**src/rtl/simd_encoder.sv**
```systemverilog
// Instruction field encoder feeding a small encoded-word FIFO with an
// auto-incrementing instruction-memory address and illegal-type accounting.
module simd_encoder #(
  parameter int unsigned DEPTH  = 4,
  parameter int unsigned ADDR_W = 8
) (
  input  logic                     clk,
  input  logic                     rst_n,
  input  logic                     flush,
  input  logic                     in_valid,
  output logic                     in_ready,
  input  logic [2:0]               type_instruction,
  input  logic [4:0]               regnum_1,
  input  logic [4:0]               regnum_2,
  input  logic [4:0]               dest_reg,
  input  logic [5:0]               shammt,
  input  logic [8:0]               address,
  output logic                     out_valid,
  input  logic                     out_ready,
  output logic [31:0]              out_instruction,
  output logic [ADDR_W-1:0]        out_addr,
  output logic [$clog2(DEPTH):0]   fifo_count,
  output logic                     illegal_pulse,
  output logic [7:0]               illegal_count
);

  localparam int unsigned PTR_W = $clog2(DEPTH);
  localparam int unsigned CNT_W = PTR_W + 1;

  localparam logic [2:0] T_NOP  = 3'b000;
  localparam logic [2:0] T_SUB  = 3'b001;
  localparam logic [2:0] T_MUL  = 3'b010;
  localparam logic [2:0] T_ADD  = 3'b011;
  localparam logic [2:0] T_FADD = 3'b100;
  localparam logic [2:0] T_FSUB = 3'b101;
  localparam logic [2:0] T_LOAD = 3'b110;
  localparam logic [2:0] T_ILL  = 3'b111;

  localparam logic [10:0] OP_SUB  = 11'b11001011000;
  localparam logic [10:0] OP_MUL  = 11'b10011011000;
  localparam logic [10:0] OP_ADD  = 11'b10001011000;
  localparam logic [10:0] OP_FP   = 11'b00011110011;
  localparam logic [10:0] OP_LOAD = 11'b10101010101;

  logic [31:0]      mem [DEPTH];
  logic [PTR_W-1:0] wr_ptr;
  logic [PTR_W-1:0] rd_ptr;
  logic [31:0]      enc_word_c;
  logic             accept_c;
  logic             push_c;
  logic             pop_c;
  logic             illegal_c;

  assign in_ready        = (fifo_count < CNT_W'(DEPTH)) && !flush;
  assign out_valid       = (fifo_count != '0);
  assign out_instruction = mem[rd_ptr];
  assign accept_c        = in_valid && in_ready;
  assign illegal_c       = accept_c && (type_instruction == T_ILL);
  assign push_c          = accept_c && (type_instruction != T_ILL);
  assign pop_c           = out_valid && out_ready;

  // Fixed-format field packing per instruction type
  always_comb begin
    enc_word_c = 32'h0000_0000;
    case (type_instruction)
      T_SUB:   enc_word_c = {OP_SUB, regnum_2, shammt, regnum_1, dest_reg};
      T_MUL:   enc_word_c = {OP_MUL, regnum_2, shammt, regnum_1, dest_reg};
      T_ADD:   enc_word_c = {OP_ADD, regnum_2, shammt, regnum_1, dest_reg};
      T_FADD:  enc_word_c = {OP_FP, regnum_2, 6'b001010, regnum_1, dest_reg};
      T_FSUB:  enc_word_c = {OP_FP, regnum_2, 6'b001110, regnum_1, dest_reg};
      T_LOAD:  enc_word_c = {OP_LOAD, address, 2'b00, regnum_1, dest_reg};
      T_NOP:   enc_word_c = 32'h0000_0000;
      default: enc_word_c = 32'h0000_0000;
    endcase
  end

  // Storage array carries no reset; occupancy gates visibility
  always_ff @(posedge clk) begin
    if (push_c) mem[wr_ptr] <= enc_word_c;
  end

  always_ff @(posedge clk or negedge rst_n) begin
    if (!rst_n) begin
      wr_ptr     <= '0;
      rd_ptr     <= '0;
      fifo_count <= '0;
      out_addr   <= '0;
    end else if (flush) begin
      wr_ptr     <= '0;
      rd_ptr     <= '0;
      fifo_count <= '0;
      out_addr   <= '0;
    end else begin
      if (push_c) wr_ptr <= wr_ptr + PTR_W'(1);
      if (pop_c) begin
        rd_ptr   <= rd_ptr + PTR_W'(1);
        out_addr <= out_addr + ADDR_W'(1);
      end
      case ({push_c, pop_c})
        2'b10:   fifo_count <= fifo_count + CNT_W'(1);
        2'b01:   fifo_count <= fifo_count - CNT_W'(1);
        default: fifo_count <= fifo_count;
      endcase
    end
  end

  // Illegal requests are consumed, flagged for one cycle and counted
  always_ff @(posedge clk or negedge rst_n) begin
    if (!rst_n) begin
      illegal_pulse <= 1'b0;
      illegal_count <= 8'h00;
    end else begin
      illegal_pulse <= illegal_c;
      if (illegal_c && (illegal_count != 8'hFF))
        illegal_count <= illegal_count + 8'h01;
    end
  end

endmodule

```
**config.mk**
```make
export PLATFORM = asap7
export DESIGN_NAME = simd_encoder
export DESIGN_NICKNAME = d
export VERILOG_FILES = /design/src/rtl/simd_encoder.sv
export SDC_FILE = /design/constraint.sdc
export NUM_CORES = 1
export LEC_CHECK = 0
export CAP_MARGIN = 20
export CORE_ASPECT_RATIO = 0.5
export CORE_MARGIN = 1.2
export CORE_UTILIZATION = 45
export CORNER = BC
export DETAILED_ROUTE_END_ITERATION = 10
export DONT_BUFFER_PORTS = 1
export GPL_TIMING_DRIVEN = 0
export HOLD_SLACK_MARGIN = 5.0
export MAX_ROUTING_LAYER = M5
export PLACE_DENSITY = 0.7
export SLEW_MARGIN = 30
export SYNTH_ARGS = -nofsm -noshare
export SYNTH_HDL_FRONTEND = slang
export SYNTH_SLANG_ARGS = --single-unit
```
**constraint.sdc**
```tcl
# times in ps, capacitances in fF
create_clock -name clk -period 184 [get_ports clk]
set_input_delay 9.2 -clock clk [delete_from_list [all_inputs] [get_ports clk]]
set_output_delay 9.2 -clock clk [all_outputs]
set_load 1 [all_outputs]
```
**asap7_excerpts/config.mk**
```make
# Some lines of asap7/config.mk
# A value set with ?= is a default, which the design's own settings replace.
export DONT_USE_CELLS          = *x1p*_ASAP7* *xp*_ASAP7*
export DONT_USE_CELLS          += SDF* ICG*
export MIN_ROUTING_LAYER       ?= M2
export MIN_CLK_ROUTING_LAYER   ?= M4
export MAX_ROUTING_LAYER       ?= M7
```
**asap7_excerpts/tech.lef**
```lef
# Some lines of asap7/lef/asap7_tech_1x_201209.lef
LAYER M2
  TYPE ROUTING ;
  DIRECTION HORIZONTAL ;
  WIDTH 0.018 ;
  PITCH 0.045 0.036 ;
END M2
LAYER M3
  TYPE ROUTING ;
  DIRECTION VERTICAL ;
  PITCH 0.036 ;
  WIDTH 0.018 ;
END M3
LAYER M4
  TYPE ROUTING ;
  DIRECTION HORIZONTAL ;
  PITCH 0.048 ;
  WIDTH 0.024 ;
END M4
LAYER M5
  TYPE ROUTING ;
  DIRECTION VERTICAL ;
  PITCH 0.048 ;
  WIDTH 0.024 ;
END M5
LAYER M6
  TYPE ROUTING ;
  DIRECTION HORIZONTAL ;
  PITCH 0.064 ;
  WIDTH 0.032 ;
END M6
LAYER M7
  TYPE ROUTING ;
  DIRECTION VERTICAL ;
  PITCH 0.064 ;
  WIDTH 0.032 ;
  TYPE ROUTING ;
  DIRECTION VERTICAL ;
END M7
# Some lines of asap7/lef/asap7sc7p5t_28_R_1x_220121a.lef
SITE asap7sc7p5t
  CLASS CORE ;
  SIZE 0.054 BY 0.270 ;
END asap7sc7p5t
```
**asap7_excerpts/setRC.tcl**
```tcl
# Some lines of asap7/setRC.tcl
# Resistance in kohm and capacitance in fF, per um of wire. Final timing uses extracted values instead.
set_layer_rc -layer M2 -resistance 4.62311E-02 -capacitance 1.84542E-01
set_layer_rc -layer M3 -resistance 3.63251E-02 -capacitance 1.53955E-01
set_layer_rc -layer M4 -resistance 2.03083E-02 -capacitance 1.89434E-01
set_layer_rc -layer M5 -resistance 1.93005E-02 -capacitance 1.71593E-01
set_layer_rc -layer M6 -resistance 1.18619E-02 -capacitance 1.76146E-01
set_layer_rc -layer M7 -resistance 1.25311E-02 -capacitance 1.47030E-01
set_wire_rc -signal -resistance 3.23151E-02 -capacitance 1.73323E-01
set_wire_rc -clock -resistance 5.13971E-02 -capacitance 1.44549E-01
```
**asap7_excerpts/cells.lib**
```liberty
/* Excerpt of the cell library that the flow read, with its values unchanged. Cells: for some kinds
   of gate, the type with the most total area after synthesis of the first run. It also covers part
   of the worst setup path after layout of the first run. Delay tables are given for some arcs of
   that path, cut to the rows and columns near its slews and loads. Of an arc's conditions, only
   those that set its delay on the path are kept. The other tables are samples, cut to their first
   index points. All files have the units and conditions of the first. Everything else is left out.
   */
/* asap7/lib/NLDM/asap7sc7p5t_AO_RVT_FF_nldm_211120.lib.gz */
library (asap7sc7p5t_AO_RVT_FF_nldm_211120) {
  delay_model : table_lookup;
  capacitive_load_unit (1,ff);
  leakage_power_unit : "1pW";
  time_unit : "1ps";
  voltage_unit : "1V";
  nom_temperature : 0;
  nom_voltage : 0.77;
  operating_conditions (PVT_0P77V_0C) {
    process : 1;
    temperature : 0;
    voltage : 0.77;
  }
  lu_table_template (delay_template_7x7_x1) {
    variable_1 : input_net_transition;
    variable_2 : total_output_net_capacitance;
  }
  power_lut_template (power_template_7x7_x1) {
    variable_1 : input_transition_time;
    variable_2 : total_output_net_capacitance;
  }
  cell (AO21x1_ASAP7_75t_R) {
    area : 0.08748;
    leakage_power () {
      value : 82.0151;
    }
    pin (Y) {
      direction : output;
      function : "(A1 * A2) + (B)";
      timing () {
        related_pin : "B";
        timing_sense : positive_unate;
        timing_type : combinational;
        when : "(!A1 * A2)";
        cell_fall (delay_template_7x7_x1) {
          index_1 ("10, 20");
          index_2 ("0.72, 1.44, 2.88, 5.76");
          values ( \
            "16.1007, 18.2854, 22.0666, 28.9953", \
            "18.1893, 20.3957, 24.1997, 31.1317" \
          );
        }
      }
      internal_power () {
        related_pin : "B";
        when : "(!A1 * !A2)";
        rise_power (power_template_7x7_x1) {
          index_1 ("5, 10");
          index_2 ("0.72, 1.44");
          values ( \
            "0.124563, 0.130423", \
            "0.118582, 0.123404" \
          );
        }
      }
    }
    pin (A1) {
      direction : input;
      capacitance : 0.620008;
    }
    pin (A2) {
      direction : input;
      capacitance : 0.634173;
    }
    pin (B) {
      direction : input;
      capacitance : 0.634463;
    }
  }
}
/* asap7/lib/NLDM/asap7sc7p5t_INVBUF_RVT_FF_nldm_220122.lib.gz */
library (asap7sc7p5t_INVBUF_RVT_FF_nldm_211120) {
  lu_table_template (delay_template_7x7_x1) {
    variable_1 : input_net_transition;
    variable_2 : total_output_net_capacitance;
  }
  cell (BUFx6f_ASAP7_75t_R) {
    area : 0.1458;
    pin (Y) {
      direction : output;
      function : "A";
      timing () {
        related_pin : "A";
        timing_sense : positive_unate;
        timing_type : combinational;
        cell_rise (delay_template_7x7_x1) {
          index_1 ("10, 20, 40");
          index_2 ("2.88, 5.76");
          values ( \
            "12.7552, 14.4453", \
            "15.2904, 17.0001", \
            "18.7636, 20.5212" \
          );
        }
      }
    }
    pin (A) {
      direction : input;
      capacitance : 1.33316;
    }
  }
}
/* asap7/lib/NLDM/asap7sc7p5t_OA_RVT_FF_nldm_211120.lib.gz */
library (asap7sc7p5t_OA_RVT_FF_nldm_211120) {
  lu_table_template (delay_template_7x7_x1) {
    variable_1 : input_net_transition;
    variable_2 : total_output_net_capacitance;
  }
  cell (OA211x2_ASAP7_75t_R) {
    area : 0.11664;
    pin (Y) {
      direction : output;
      function : "(A1 * B * C) + (A2 * B * C)";
      timing () {
        related_pin : "B";
        timing_sense : positive_unate;
        timing_type : combinational;
        when : "(A1 * A2 * C)";
        cell_fall (delay_template_7x7_x1) {
          index_1 ("5, 10, 20");
          index_2 ("1.44, 2.88");
          values ( \
            "25.5709, 28.4498", \
            "27.1545, 30.0301", \
            "30.2822, 33.1619" \
          );
        }
      }
    }
    pin (A1) {
      direction : input;
      capacitance : 0.541166;
    }
    pin (A2) {
      direction : input;
      capacitance : 0.570419;
    }
    pin (B) {
      direction : input;
      capacitance : 0.437017;
    }
    pin (C) {
      direction : input;
      capacitance : 0.447261;
    }
  }
  cell (OAI21x1_ASAP7_75t_R) {
    area : 0.11664;
    leakage_power () {
      value : 91.5746;
    }
    pin (Y) {
      direction : output;
      function : "(!A1 * !A2) + (!B)";
    }
    pin (A1) {
      direction : input;
      capacitance : 1.23921;
    }
    pin (A2) {
      direction : input;
      capacitance : 1.07892;
    }
    pin (B) {
      direction : input;
      capacitance : 1.37889;
    }
  }
}
/* asap7/lib/NLDM/asap7sc7p5t_SIMPLE_RVT_FF_nldm_211120.lib.gz */
library (asap7sc7p5t_SIMPLE_RVT_FF_nldm_250407) {
  lu_table_template (delay_template_7x7) {
    variable_1 : input_net_transition;
    variable_2 : total_output_net_capacitance;
  }
  cell (NAND2x1_ASAP7_75t_R) {
    area : 0.08748;
    cell_leakage_power : 73.0228;
    leakage_power () {
      value : 73.0228;
    }
    pin (Y) {
      direction : output;
      function : "(!A) + (!B)";
      timing () {
        related_pin : "B";
        timing_sense : negative_unate;
        timing_type : combinational;
        cell_fall (delay_template_7x7) {
          index_1 ("5, 10");
          index_2 ("0.72, 1.44");
          values ( \
            "5.07962, 6.60964", \
            "6.2146, 8.04685" \
          );
        }
      }
    }
    pin (A) {
      direction : input;
      capacitance : 1.07898;
    }
    pin (B) {
      direction : input;
      capacitance : 1.08055;
    }
  }
}
/* asap7/lib/NLDM/asap7sc7p5t_SEQ_RVT_FF_nldm_220123.lib */
library (asap7sc7p5t_SEQ_RVT_FF_nldm_220123) {
  lu_table_template (delay_template_7x7) {
    variable_1 : input_net_transition;
    variable_2 : total_output_net_capacitance;
  }
  power_lut_template (passive_power_template_7x1) {
    variable_1 : input_transition_time;
  }
  cell (DFFASRHQNx1_ASAP7_75t_R) {
    area : 0.37908;
    pin (QN) {
      direction : output;
      function : "IQN";
      timing () {
        related_pin : "CLK";
        timing_sense : non_unate;
        timing_type : rising_edge;
        cell_rise (delay_template_7x7) {
          index_1 ("5, 10, 20");
          index_2 ("1.44, 2.88, 5.76");
          values ( \
            "40.4758, 46.3054, 55.9834", \
            "42.001, 47.8334, 57.5094", \
            "44.7092, 50.5411, 60.2201" \
          );
        }
      }
    }
    pin (CLK) {
      direction : input;
      capacitance : 0.503152;
    }
    pin (D) {
      direction : input;
      capacitance : 0.623429;
    }
    pin (RESETN) {
      direction : input;
      capacitance : 0.802909;
    }
    pin (SETN) {
      direction : input;
      capacitance : 1.16446;
    }
    ff (IQN,IQNN) {
      clear : "!SETN";
      clocked_on : "CLK";
      next_state : "!D";
      preset : "!RESETN";
    }
  }
  cell (DFFHQNx1_ASAP7_75t_R) {
    area : 0.2916;
    leakage_power () {
      value : 150.698;
    }
    pin (QN) {
      direction : output;
      function : "IQN";
    }
    pin (CLK) {
      direction : input;
      capacitance : 0.52201;
      internal_power () {
        when : "(!D * !QN)";
        fall_power (passive_power_template_7x1) {
          index_1 ("5, 10, 20");
          values ( \
            "0.729938, 0.724046, 0.718802" \
          );
        }
      }
    }
    pin (D) {
      direction : input;
      capacitance : 0.62135;
    }
    ff (IQN,IQNN) {
      clocked_on : "CLK";
      next_state : "!D";
    }
  }
}
```
# == Cells and area after synthesis of the first run, for the excerpt's cell types ==
# synth_cell_usage
lib_cell,n,area_um2
DFFHQNx1,116,33.826
AO21x1,142,12.422
DFFASRHQNx1,24,9.098
OAI21x1,53,6.182
NAND2x1,55,4.811
OA211x2,30,3.499
BUFx6f,8,1.166
other types (23),391,34.890
total,819,105.895

# == Cell delays on the worst setup path of the routed design of the first run ==
# Extracted parasitics: loads include the wires, and delays are computed at the effective capacitance, not at the whole load.
# layout_launch
kind,flip-flop to output port
launch_clk_at_ps,60.7
# layout_path_arcs
lib_cell,arc,edges,input_wire_delay_ps,input_slew_ps,fanout,load_cap_fF,cell_delay_ps,out_arrival_ps
DFFASRHQNx1,CLK -> QN,rise -> rise,0.0,10.2,2,3.54,49.9,110.6
BUFx3,A -> Y,rise -> rise,0.5,32.0,5,7.05,23.3,134.4
BUFx6f,A -> Y,rise -> rise,0.8,18.6,2,4.09,15.5,150.7
NAND2x1,B -> Y,rise -> fall,0.4,8.0,1,0.88,6.1,157.2
OA211x2,B -> Y,fall -> fall,0.1,9.0,1,1.22,26.4,183.6
AO21x1,B -> Y,fall -> fall,0.2,10.5,2,2.34,20.5,204.4
BUFx3,A -> Y,fall -> fall,0.4,15.7,1,1.15,15.2,219.9
# layout_capture
t_arrival_ps,220.0
required_time_ps,174.8
slack_ps,-45.2

==> metrics, run 1 <==
xor and xnor area share after synthesis=1.074%; failing checks=setup timing; CP delay by family, top=buffers and inverters; final wirelength=2827 um; Routed WL per cell=2.558 um; clk root buf=BUFx8; Crit path largest cell delay=50 ps; Compound-Gate Fraction of Synth Area=30.17%; CP required=175 ps; HP Start=regnum_2[2]; 1st-iter DRT viols=181; pwr/cell area=33,510 nW/um^2; min Tclk post-route=229.2 ps; Adder-Cell Fraction of Synth Area=0%; RR Endpoint=illegal_count[3]; Mapped Avg Cell Area=0.1293 um^2; Vias=8,477; FP Rows=39; Arr. time, crit path=220 ps; RSZ-0062 raised after global routing=yes; worst-path cell chain=BUFx3, BUFx6f, NAND2x1, OA211x2, AO21x1, BUFx3; post-synthesis cell type count=30; Die Width=24.09 um; IO buf count=0; Final Hold Viols=0; fin. max-slew vios=0; vias per cell=7.671; register area share after synthesis=40.53%; max_cap viols=0; post-DP HPWL=1919 um; hold path depth=5; Worst Path Max Fanout=5; Core Region=227.4 um^2; TritonRoute pass-1 iters=4; DIE AREA=319.2 um^2; critical path startpoint category=flip-flop; commonest non-fill, non-tap cell in the layout=BUFx2; Tcrit/Tclk final=124.6%; CTS Buf Count=17; fin cells=1,105; worst-margin pin slew=81.35 ps; Worst-Skew Late Latency=60 ps; hold crit path type=input port to flip-flop; clk_skew=5.549 ps; Top Ports=92; largest family of logic cells by synthesized area=compound AO/OA/AOI/OAI gates; simple-gate share of the synthesized area=18.71%; area grow syn2layout=23.24%; Max VDD drop=11,580 uV; vias in the first global route=7,600; DR DRC count=0; antenna viol nets, final=0; Mapped Area=105.9 um^2; GPL Wtd Cong=0.6225; Total GRT Usage=13.72%; Worst Setup End Kind=output pin; setup ws final=-45.24 ps; # H-tree levels=4; overflow left after global routing=0; CP bufs+invs=3; number of inserted diodes=0; post-synthesis register bit count=140; Syn Inst Count=819; Lkg Pwr=84.05 nW; most used cell along the critical path=BUFx3; Setup Crit Path Kind=flip-flop to output pin; reg2reg start=illegal_count[0]; Worst-path clk slew=11 ps; Setup Viol. Count Final=32; Ys Warns=1; Sink Count=140; status=finished, violations left; clock tree buffer depth=2; reg2reg path depth=4; slowest cell on the critical path=DFFASRHQNx1; initial cell density of the core=46.56%; Max Fclk=4362 MHz; most frequent cells in the layout=BUFx2 (169), AO21x1 (141), DFFHQNx1 (116), INVx1 (91), NAND2x1 (54); nets=1,052; CTS tree=built; first-pass GRT wire length=4227 um; headroom to the max-slew limit=74.58%; hold endpoint=mem[2][18]; total power=0.004373 W; layout cell share with drive strength beyond 1=35.35%; largest net degree at the start of global routing=25; register-to-register setup slack=3 ps; Die Span Y=13.25 um; worst hold margin=6.299 ps; placed cells=920
==> cell usage after synthesis <==
cell type    number  area share (%)
AND5x2            2            0.55
OR4x1             8            0.77
XNOR2x1           1            0.17
AND5x1            1            0.11
DFFHQNx1        116              32
INVx2             1           0.055
AND2x2           10            0.83
AND4x1           25             2.4
AOI21x1          21             2.3
AO21x1          142              12
TIEHIx1           1           0.041
NAND3x2           1            0.28
INVx1            93             3.8
OR3x1            13             1.1
OR5x1             5            0.55
AO22x1            2            0.25
NOR2x1           35             2.9
OR2x2             5            0.41
BUFx4f            3            0.33
BUFx2            53             3.6
OAI21x1          53             5.8
OA31x2           20             4.1
BUFx6f            8             1.1
AND3x1           52             4.3
NAND2x1          55             4.5
OA211x2          30             3.3
XNOR2x2           6            0.91
OA21x2           27             2.6
DFFASRHQNx1      24             8.6
BUFx3             6            0.50
==> cells by family after synthesis <==
kind of cell	Yosys count
AND/OR/NAND/NOR	212
AO/OA/AOI/OAI	295
flip-flops	140
XOR/XNOR	7
buffers and inverters	164
other	1
==> tightest hold or removal path, stage by stage <==
cell	delay (ps)
BUFx2	11
BUFx2	13
AND3x1	11
BUFx2	16
OA31x2	17
==> sequential cells by signal (all words and copies together) (netlist names) <==
| signal | count |
|---|---|
| wr_ptr | 2 |
| mem | 116 |
| illegal_pulse | 1 |
| fifo_count | 3 |
| illegal_count | 8 |
| rd_ptr | 2 |
| out_addr | 8 |
==> layer usage <==
| metal | vias up | GRT usage (%) | routed length, um |
|---|---|---|---|
| M1 | 3169 | - | - |
| M2 | 4591 | 24.79 | 1069 |
| M3 | 638 | 21.16 | 1344 |
| M4 | 79 | 2.933 | 341 |
| M5 | 0 | 2.365 | 71 |
| M6 | 0 | - | 0 |
| M7 | - | - | 0 |
==> cell type report <==
cell class                 instances  area [um^2]
sequential                       140        42.92
tap                               78        2.274
tie                               24        1.050
clock inverter                     7       0.6998
buffer                            69        6.998
inverter                          94        4.214
timing repair buffer             154        11.80
clock buffer                      25        7.552
multi-input combinational        514        53.00
fill                            1139        96.94
==> worst max-delay path by stage <==
| stage | startpoint | end | slack [ps] | cells after the start |
|---|---|---|---|---|
| 2_1_floorplan | fifo_count[1] | out_addr[7] | 4 | 5 |
| 3_3_place_gp | rd_ptr[0] | out_instruction[27] | -10 | 6 |
| 3_5_place_dp | rd_ptr[0] | out_instruction[27] | -11 | 6 |
| 4_1_cts | rd_ptr[0] | out_instruction[27] | -42 | 6 |
| 5_1_grt | rd_ptr[0] | out_instruction[26] | -49 | 6 |
| 6_report | rd_ptr[0] | out_instruction[26] | -45 | 6 |
==> power breakdown <==
part           switching (W)  leakage [nW]  internal (W)
registers           0.000171          19.9       0.00148
logic               0.000430          56.0      0.000496
clock network       0.000587          8.15       0.00121
==> through the flow <==
step | utilization, % | worst slack [ps] | TNS, ps | cell area [um^2]
finish | 57.38 | -45.24 | -1258 | 130.5
global route | 57.38 | -48.96 | -1408 | 130.5
CTS | 57.01 | -41.58 | -1191 | 129.7
detailed placement | 48.00 | -11.28 | -145.0 | 109.2
global placement | 48.00 | -10.06 | -111.1 | 109.2
floorplan | - | 4.492 | 0 | 106.9
==> what timing repair did <==
item | 4_1_cts | 5_1_grt
endpoints found under the hold margin | 146 | 3
setup endpoints to repair | 64 | 53
gates resized for setup | 45 | 9
setup buffers | 13 | 5
hold buffers | 133 | 2
pin swaps | 3 | 6
cloned | 1 | 0
No activity file was read; power rests on OpenSTA's default activity.
==> inputs of run 2 (changes only) <==
Settings changed: PLACE_DENSITY 0.7 to default, PLACE_DENSITY_LB_ADDON from default to 0.2, SKIP_LAST_GASP from default to 1.
==> run 2 against run 1 <==
  * The run still ends with setup timing unresolved
  * Critical path depth stayed put
  * Hold slack better by 0.98 ps
  * Sequential share of layout area decreased by 0.55 points
  * Routed wire length increased by 2.3%
  * Largest cell class unchanged
==> metrics, run 2 (same netlist as run 1, synthesis figures left out) <==
Largest Register=mem; DR DRC count=0; most frequent cells in the layout=BUFx2 (178), AO21x1 (142), DFFHQNx1 (116), INVx1 (91), NAND2x1 (55); commonest non-fill, non-tap cell in the layout=BUFx2; overflow left after global routing=0; CP required=175 ps; register-to-register setup slack=4 ps; post-DP HPWL=1947 um; Fillers=1,145; worst-margin pin slew=77.84 ps; TritonRoute pass-1 iters=4; Die Width=24.09 um; Max Fclk=4435 MHz; area grow syn2layout=25.33%; GPL Wtd Cong=0.6350; headroom to the max-slew limit=75.67%; RSZ-0062 raised after global routing=yes; layout cell share with drive strength beyond 1=35.96%; clock tree buffer depth=2; hold crit path type=input port to flip-flop; # H-tree levels=4; Area after DPL=109.2 um^2; worst hold margin=7.281 ps; critical path startpoint category=flip-flop; final wirelength=2892 um; NetSw=0.001155 W; Internal Power=0.003311 W; nets=1,065; Tcrit/Tclk final=122.5%; pwr/cell area=33,650 nW/um^2; DIE AREA=319.2 um^2; failing checks=setup timing; CTS Buf Count=17; CTS tree=built; setup ws final=-41.49 ps; clk root buf=BUFx8; Die Span Y=13.25 um; Routed WL per cell=2.587 um; 1st-iter DRT viols=165; Clock power frac=42.0%; Combinational Power Share=21.0%; fin. max-slew vios=0; Lkg Pwr=87.08 nW; Worst-Skew Late Latency=60 ps; initial cell density of the core=46.56%; clk_skew=5.928 ps; Vias=8,618; FP Rows=39; Max VDD drop=12,760 uV; Final Hold Viols=0; Top Ports=92; vias in the first global route=7,657; number of inserted diodes=0; Core Region=227.4 um^2; IO buf count=0; min Tclk post-route=225.5 ps; Seq pwr share=36.9%; max_cap viols=0; Sequential cell area=42.92 um^2; status=finished, violations left; Setup Crit Path Kind=flip-flop to output pin; Sw Ratio=25.85%; largest net degree at the start of global routing=25; Worst Setup End Kind=output pin; Total GRT Usage=14.12%; Final Instance Area=132.7 um^2; Sink Count=140; max reg flops=116; Largest regs=mem x116, illegal_count x8, out_addr x8; TNS Setup=-1117 ps; vias per cell=7.708; antenna viol nets, final=0; Worst-path clk slew=10 ps; Worst Path Max Fanout=6; Setup Viol. Count Final=32; first-pass GRT wire length=4296 um; Arr. time, crit path=216 ps; area of the multi-input gates=53.03 um^2
==> run 2: worst paths after layout <==
path                       cells past startpoint             endpoint        from
max reg2reg                                    6            mem[1][8]   wr_ptr[0]
min in group asynchronous                      6     illegal_count[7]       rst_n
max                                            6  out_instruction[26]   rd_ptr[0]
min reg2reg                                    1           mem[0][30]  mem[0][30]
max in group asynchronous                      6            rd_ptr[0]       rst_n
min                                            6           mem[0][11]   shammt[1]
==> run 2: timing repair <==
item / in CTS / in global routing
cloned: 1 / 0
endpoints found under the hold margin: 146 / 0
setup buffers: 12 / 7
gates resized for setup: 47 / 17
pin swaps: 2 / 5
setup endpoints to repair: 67 / 89
hold buffers: 147 / 0
==> run 2: stage by stage <==
stage                     utilization (%)  cells  worst slack [ps]  power (W)
after floorplan                         -    842             4.492   0.002388
after global placement              48.00    920            -10.93   0.002473
after detailed placement            48.00    920            -11.59   0.002484
after CTS                           57.82   1111            -41.15   0.004465
after global routing                58.35   1118            -46.90   0.004568
final                               58.35   1118            -41.49   0.004466
==> run 2: cell type report <==
cell class	instances	share of cell area, %
Multi-Input combinational cell	514	39.95
Sequential cell	140	32.34
Timing Repair Buffer	167	9.964
Clock buffer	29	6.372
Buffer	69	5.526
Inverter	94	3.153
Tap cell	78	1.714
Tie cell	24	0.7909
Clock inverter	3	0.1868
==> run 2: power groups by stage <==
stage	clock, W	sequential (W)	combinational (W)
2_1_floorplan	0	0.00166	0.000727
6_report	0.00188	0.00165	0.000940
3_5_place_dp	0	0.00168	0.000806
5_1_grt	0.00192	0.00166	0.000983
4_1_cts	0.00189	0.00165	0.000926
3_3_place_gp	0	0.00168	0.000798
==> run 2: metal layers <==
metal | track usage [%] | wire length, um | part of all wire, % | vias to the layer above
M1 | - | - | - | 3195
M2 | 25.44 | 1118 | 39 | 4688
M3 | 21.04 | 1361 | 47 | 651
M4 | 4.022 | 345 | 12 | 84
M5 | 2.441 | 68 | 2.4 | 0
M6 | - | 0 | 0 | 0
M7 | - | 0 | 0 | -
==> run 2: worst max-delay path, stage by stage (launching register included) <==
cell and delay [ps]:
DFFASRHQNx1 48, BUFx6f 21, BUFx12f 17, BUFx12f 14
AO21x1 15, AO21x1 19, BUFx3 16
==> inputs of run 3 (changes only) <==
Settings changed: CORE_ASPECT_RATIO 0.5 to 1.2, CORE_UTILIZATION 45 to 50.
==> run 3 against run 2 <==
  * The run still ends with setup timing unresolved
  * Sequential share of layout area rose by 0.44 points
  * Cell count rose by 4.2%
  * Fmax fell by 0.93%
  * Sequential power barely moved
  * Critical path depth did not move
  * Worst setup slack got worse by 2.1 ps
  * Register-to-register slack got worse by 4 ps
  * Routed wire length rose by 1.4%
  * Flip-flop and latch count did not move
==> metrics, run 3 (same netlist as run 1, synthesis figures left out) <==
register-to-register setup slack=-0.08 ps; most frequent cells in the layout=BUFx2 (187), AO21x1 (139), DFFHQNx1 (116), INVx1 (93), NAND2x1 (55); clk_skew=4.214 ps; DIE AREA=287.7 um^2; post-DP HPWL=1919 um; status=finished, violations left; Largest regs=mem x116, illegal_count x8, out_addr x8; CP required=175 ps; final wirelength=2933 um; Worst Path Max Fanout=5; clock tree buffer depth=2; nets=1,074; area grow syn2layout=23.65%; number of inserted diodes=0; critical path startpoint category=flip-flop; headroom to the max-slew limit=73.62%; Core Region=207.2 um^2; Area after DPL=110.3 um^2; Crit path largest cell delay=47 ps; Max VDD drop=9224 uV; Die Width=15.68 um; overflow left after global routing=0; fin. max-slew vios=0; Die Span Y=18.34 um; M2 Wirelength=996 um; layout cell share with drive strength beyond 1=36.61%; first-pass GRT wire length=4388 um; initial cell density of the core=51.11%; largest net degree at the start of global routing=25; Sink Count=140; reg2reg path depth=4; worst-margin pin slew=84.42 ps; Final Instance Area=130.9 um^2; top routing layer used=M5; most used cell along the critical path=BUFx3; commonest non-fill, non-tap cell in the layout=BUFx2; DR DRC count=0; worst-path cell chain=BUFx3, BUFx6f, NAND2x1, OA211x2, AO21x2, BUFx3; CP bufs+invs=3; # H-tree levels=4; vias in the first global route=8,213; setup ws final=-43.60 ps; min Tclk post-route=227.6 ps; Tcrit/Tclk final=123.7%; hold crit path type=input port to flip-flop; Final Hold Viols=0; Worst-path clk slew=13 ps; 1st-iter DRT viols=140; hold endpoint=mem[2][12]; CP delay by family, top=buffers and inverters; Lkg Pwr=82.90 nW; Setup Crit Path Kind=flip-flop to output pin; TritonRoute pass-1 iters=4; Total GRT Usage=15.82%; CTS tree=built; clk root buf=BUFx4; antenna viol nets, final=0; IO buf count=0; Arr. time, crit path=218 ps; Max Fclk=4394 MHz; RSZ-0062 raised after global routing=yes; GPL Wtd Cong=0.6237; Vias=8,769; Setup Viol. Count Final=33; Worst Setup End Kind=output pin; reg2reg start=out_addr[1]; Largest Register=mem; pwr/cell area=29,660 nW/um^2; Routed WL per cell=2.518 um; Top Ports=92; failing checks=setup timing; Worst-Skew Late Latency=63 ps; M4 Wirelength=297 um; vias per cell=7.527; HP Start=address[0]; hold path depth=5; max_cap viols=0; slowest cell on the critical path=DFFASRHQNx1; worst hold margin=7.327 ps; FP Rows=58; max reg flops=116; M3 WL post-DR=1566 um; CTS Buf Count=17; RR Endpoint=out_addr[6]
==> run 3: changes by cell type in the layout (fill, tap and decap cells not counted), moves of 4 or more <==
cell | previous run | this run
BUFx16f | 16 | 0
BUFx2 | 178 | 187
BUFx10 | 0 | 16
BUFx12f | 9 | 5
BUFx3 | 33 | 27
==> run 3: where the power goes <==
group | switching (W) | internal [W] | total [W]
logic | 0.000445 | 0.000514 | 0.000959
registers | 0.000167 | 0.00148 | 0.00164
clock network | 0.000515 | 0.000766 | 0.00128
total | 0.00113 | 0.00276 | 0.00388
==> run 3: routing by layer <==
metal	GRT usage [%]	vias up
M1	-	3213
M2	25.67	4823
M3	27.42	643
M4	2.641	90
M5	2.607	0
M6	-	0
M7	-	-
==> run 3: layout make-up <==
cell class	instances	area, um^2
Buffer	69	7.042
Sequential cell	140	42.92
Inverter	94	4.141
Timing Repair Buffer	176	13.69
Clock inverter	11	0.9331
Clock buffer	21	4.709
Multi-Input combinational cell	514	53.07
Tie cell	24	1.050
Tap cell	116	3.383
Fill cell	1033	76.24
==> run 3: how the worst max path moves through the flow <==
stage / startpoint / endpoint / slack, ps / depth (start not counted)
finish: rd_ptr[0] / out_instruction[27] / -44 / 6
global route: rd_ptr[0] / out_instruction[27] / -47 / 6
CTS: rd_ptr[0] / out_instruction[27] / -41 / 6
detailed placement: rd_ptr[0] / out_instruction[27] / -12 / 6
global placement: rd_ptr[0] / out_instruction[27] / -12 / 6
floorplan: fifo_count[1] / out_addr[7] / 4 / 5
==> run 3: tightest hold or removal path: stages <==
cell    delay (ps)
BUFx2           11
OA21x2          15
OA21x2          15
BUFx2           15
OA21x2          17
==> run 3: stage by stage <==
step / power [W] / cells / util [%] / worst slack (ps) / TNS (ps)
after floorplan: 0.002388 / 842 / - / 4.492 / 0
after global placement: 0.002468 / 958 / 53.23 / -12.08 / -85.65
after detailed placement: 0.002488 / 958 / 53.23 / -12.05 / -137.1
after CTS: 0.003859 / 1155 / 62.67 / -41.14 / -1111
after global routing: 0.003967 / 1165 / 63.20 / -46.93 / -1329
final: 0.003883 / 1165 / 63.20 / -43.60 / -1163
==> run 3: repair_timing <==
action                                  4_1_cts  5_1_grt
pin swaps                                     1        2
hold endpoints to repair                    152        0
cloned                                        2        1
hold buffers                                154        0
setup buffers                                10        9
gates resized for setup                      50        6
endpoints found under the setup margin       57       54
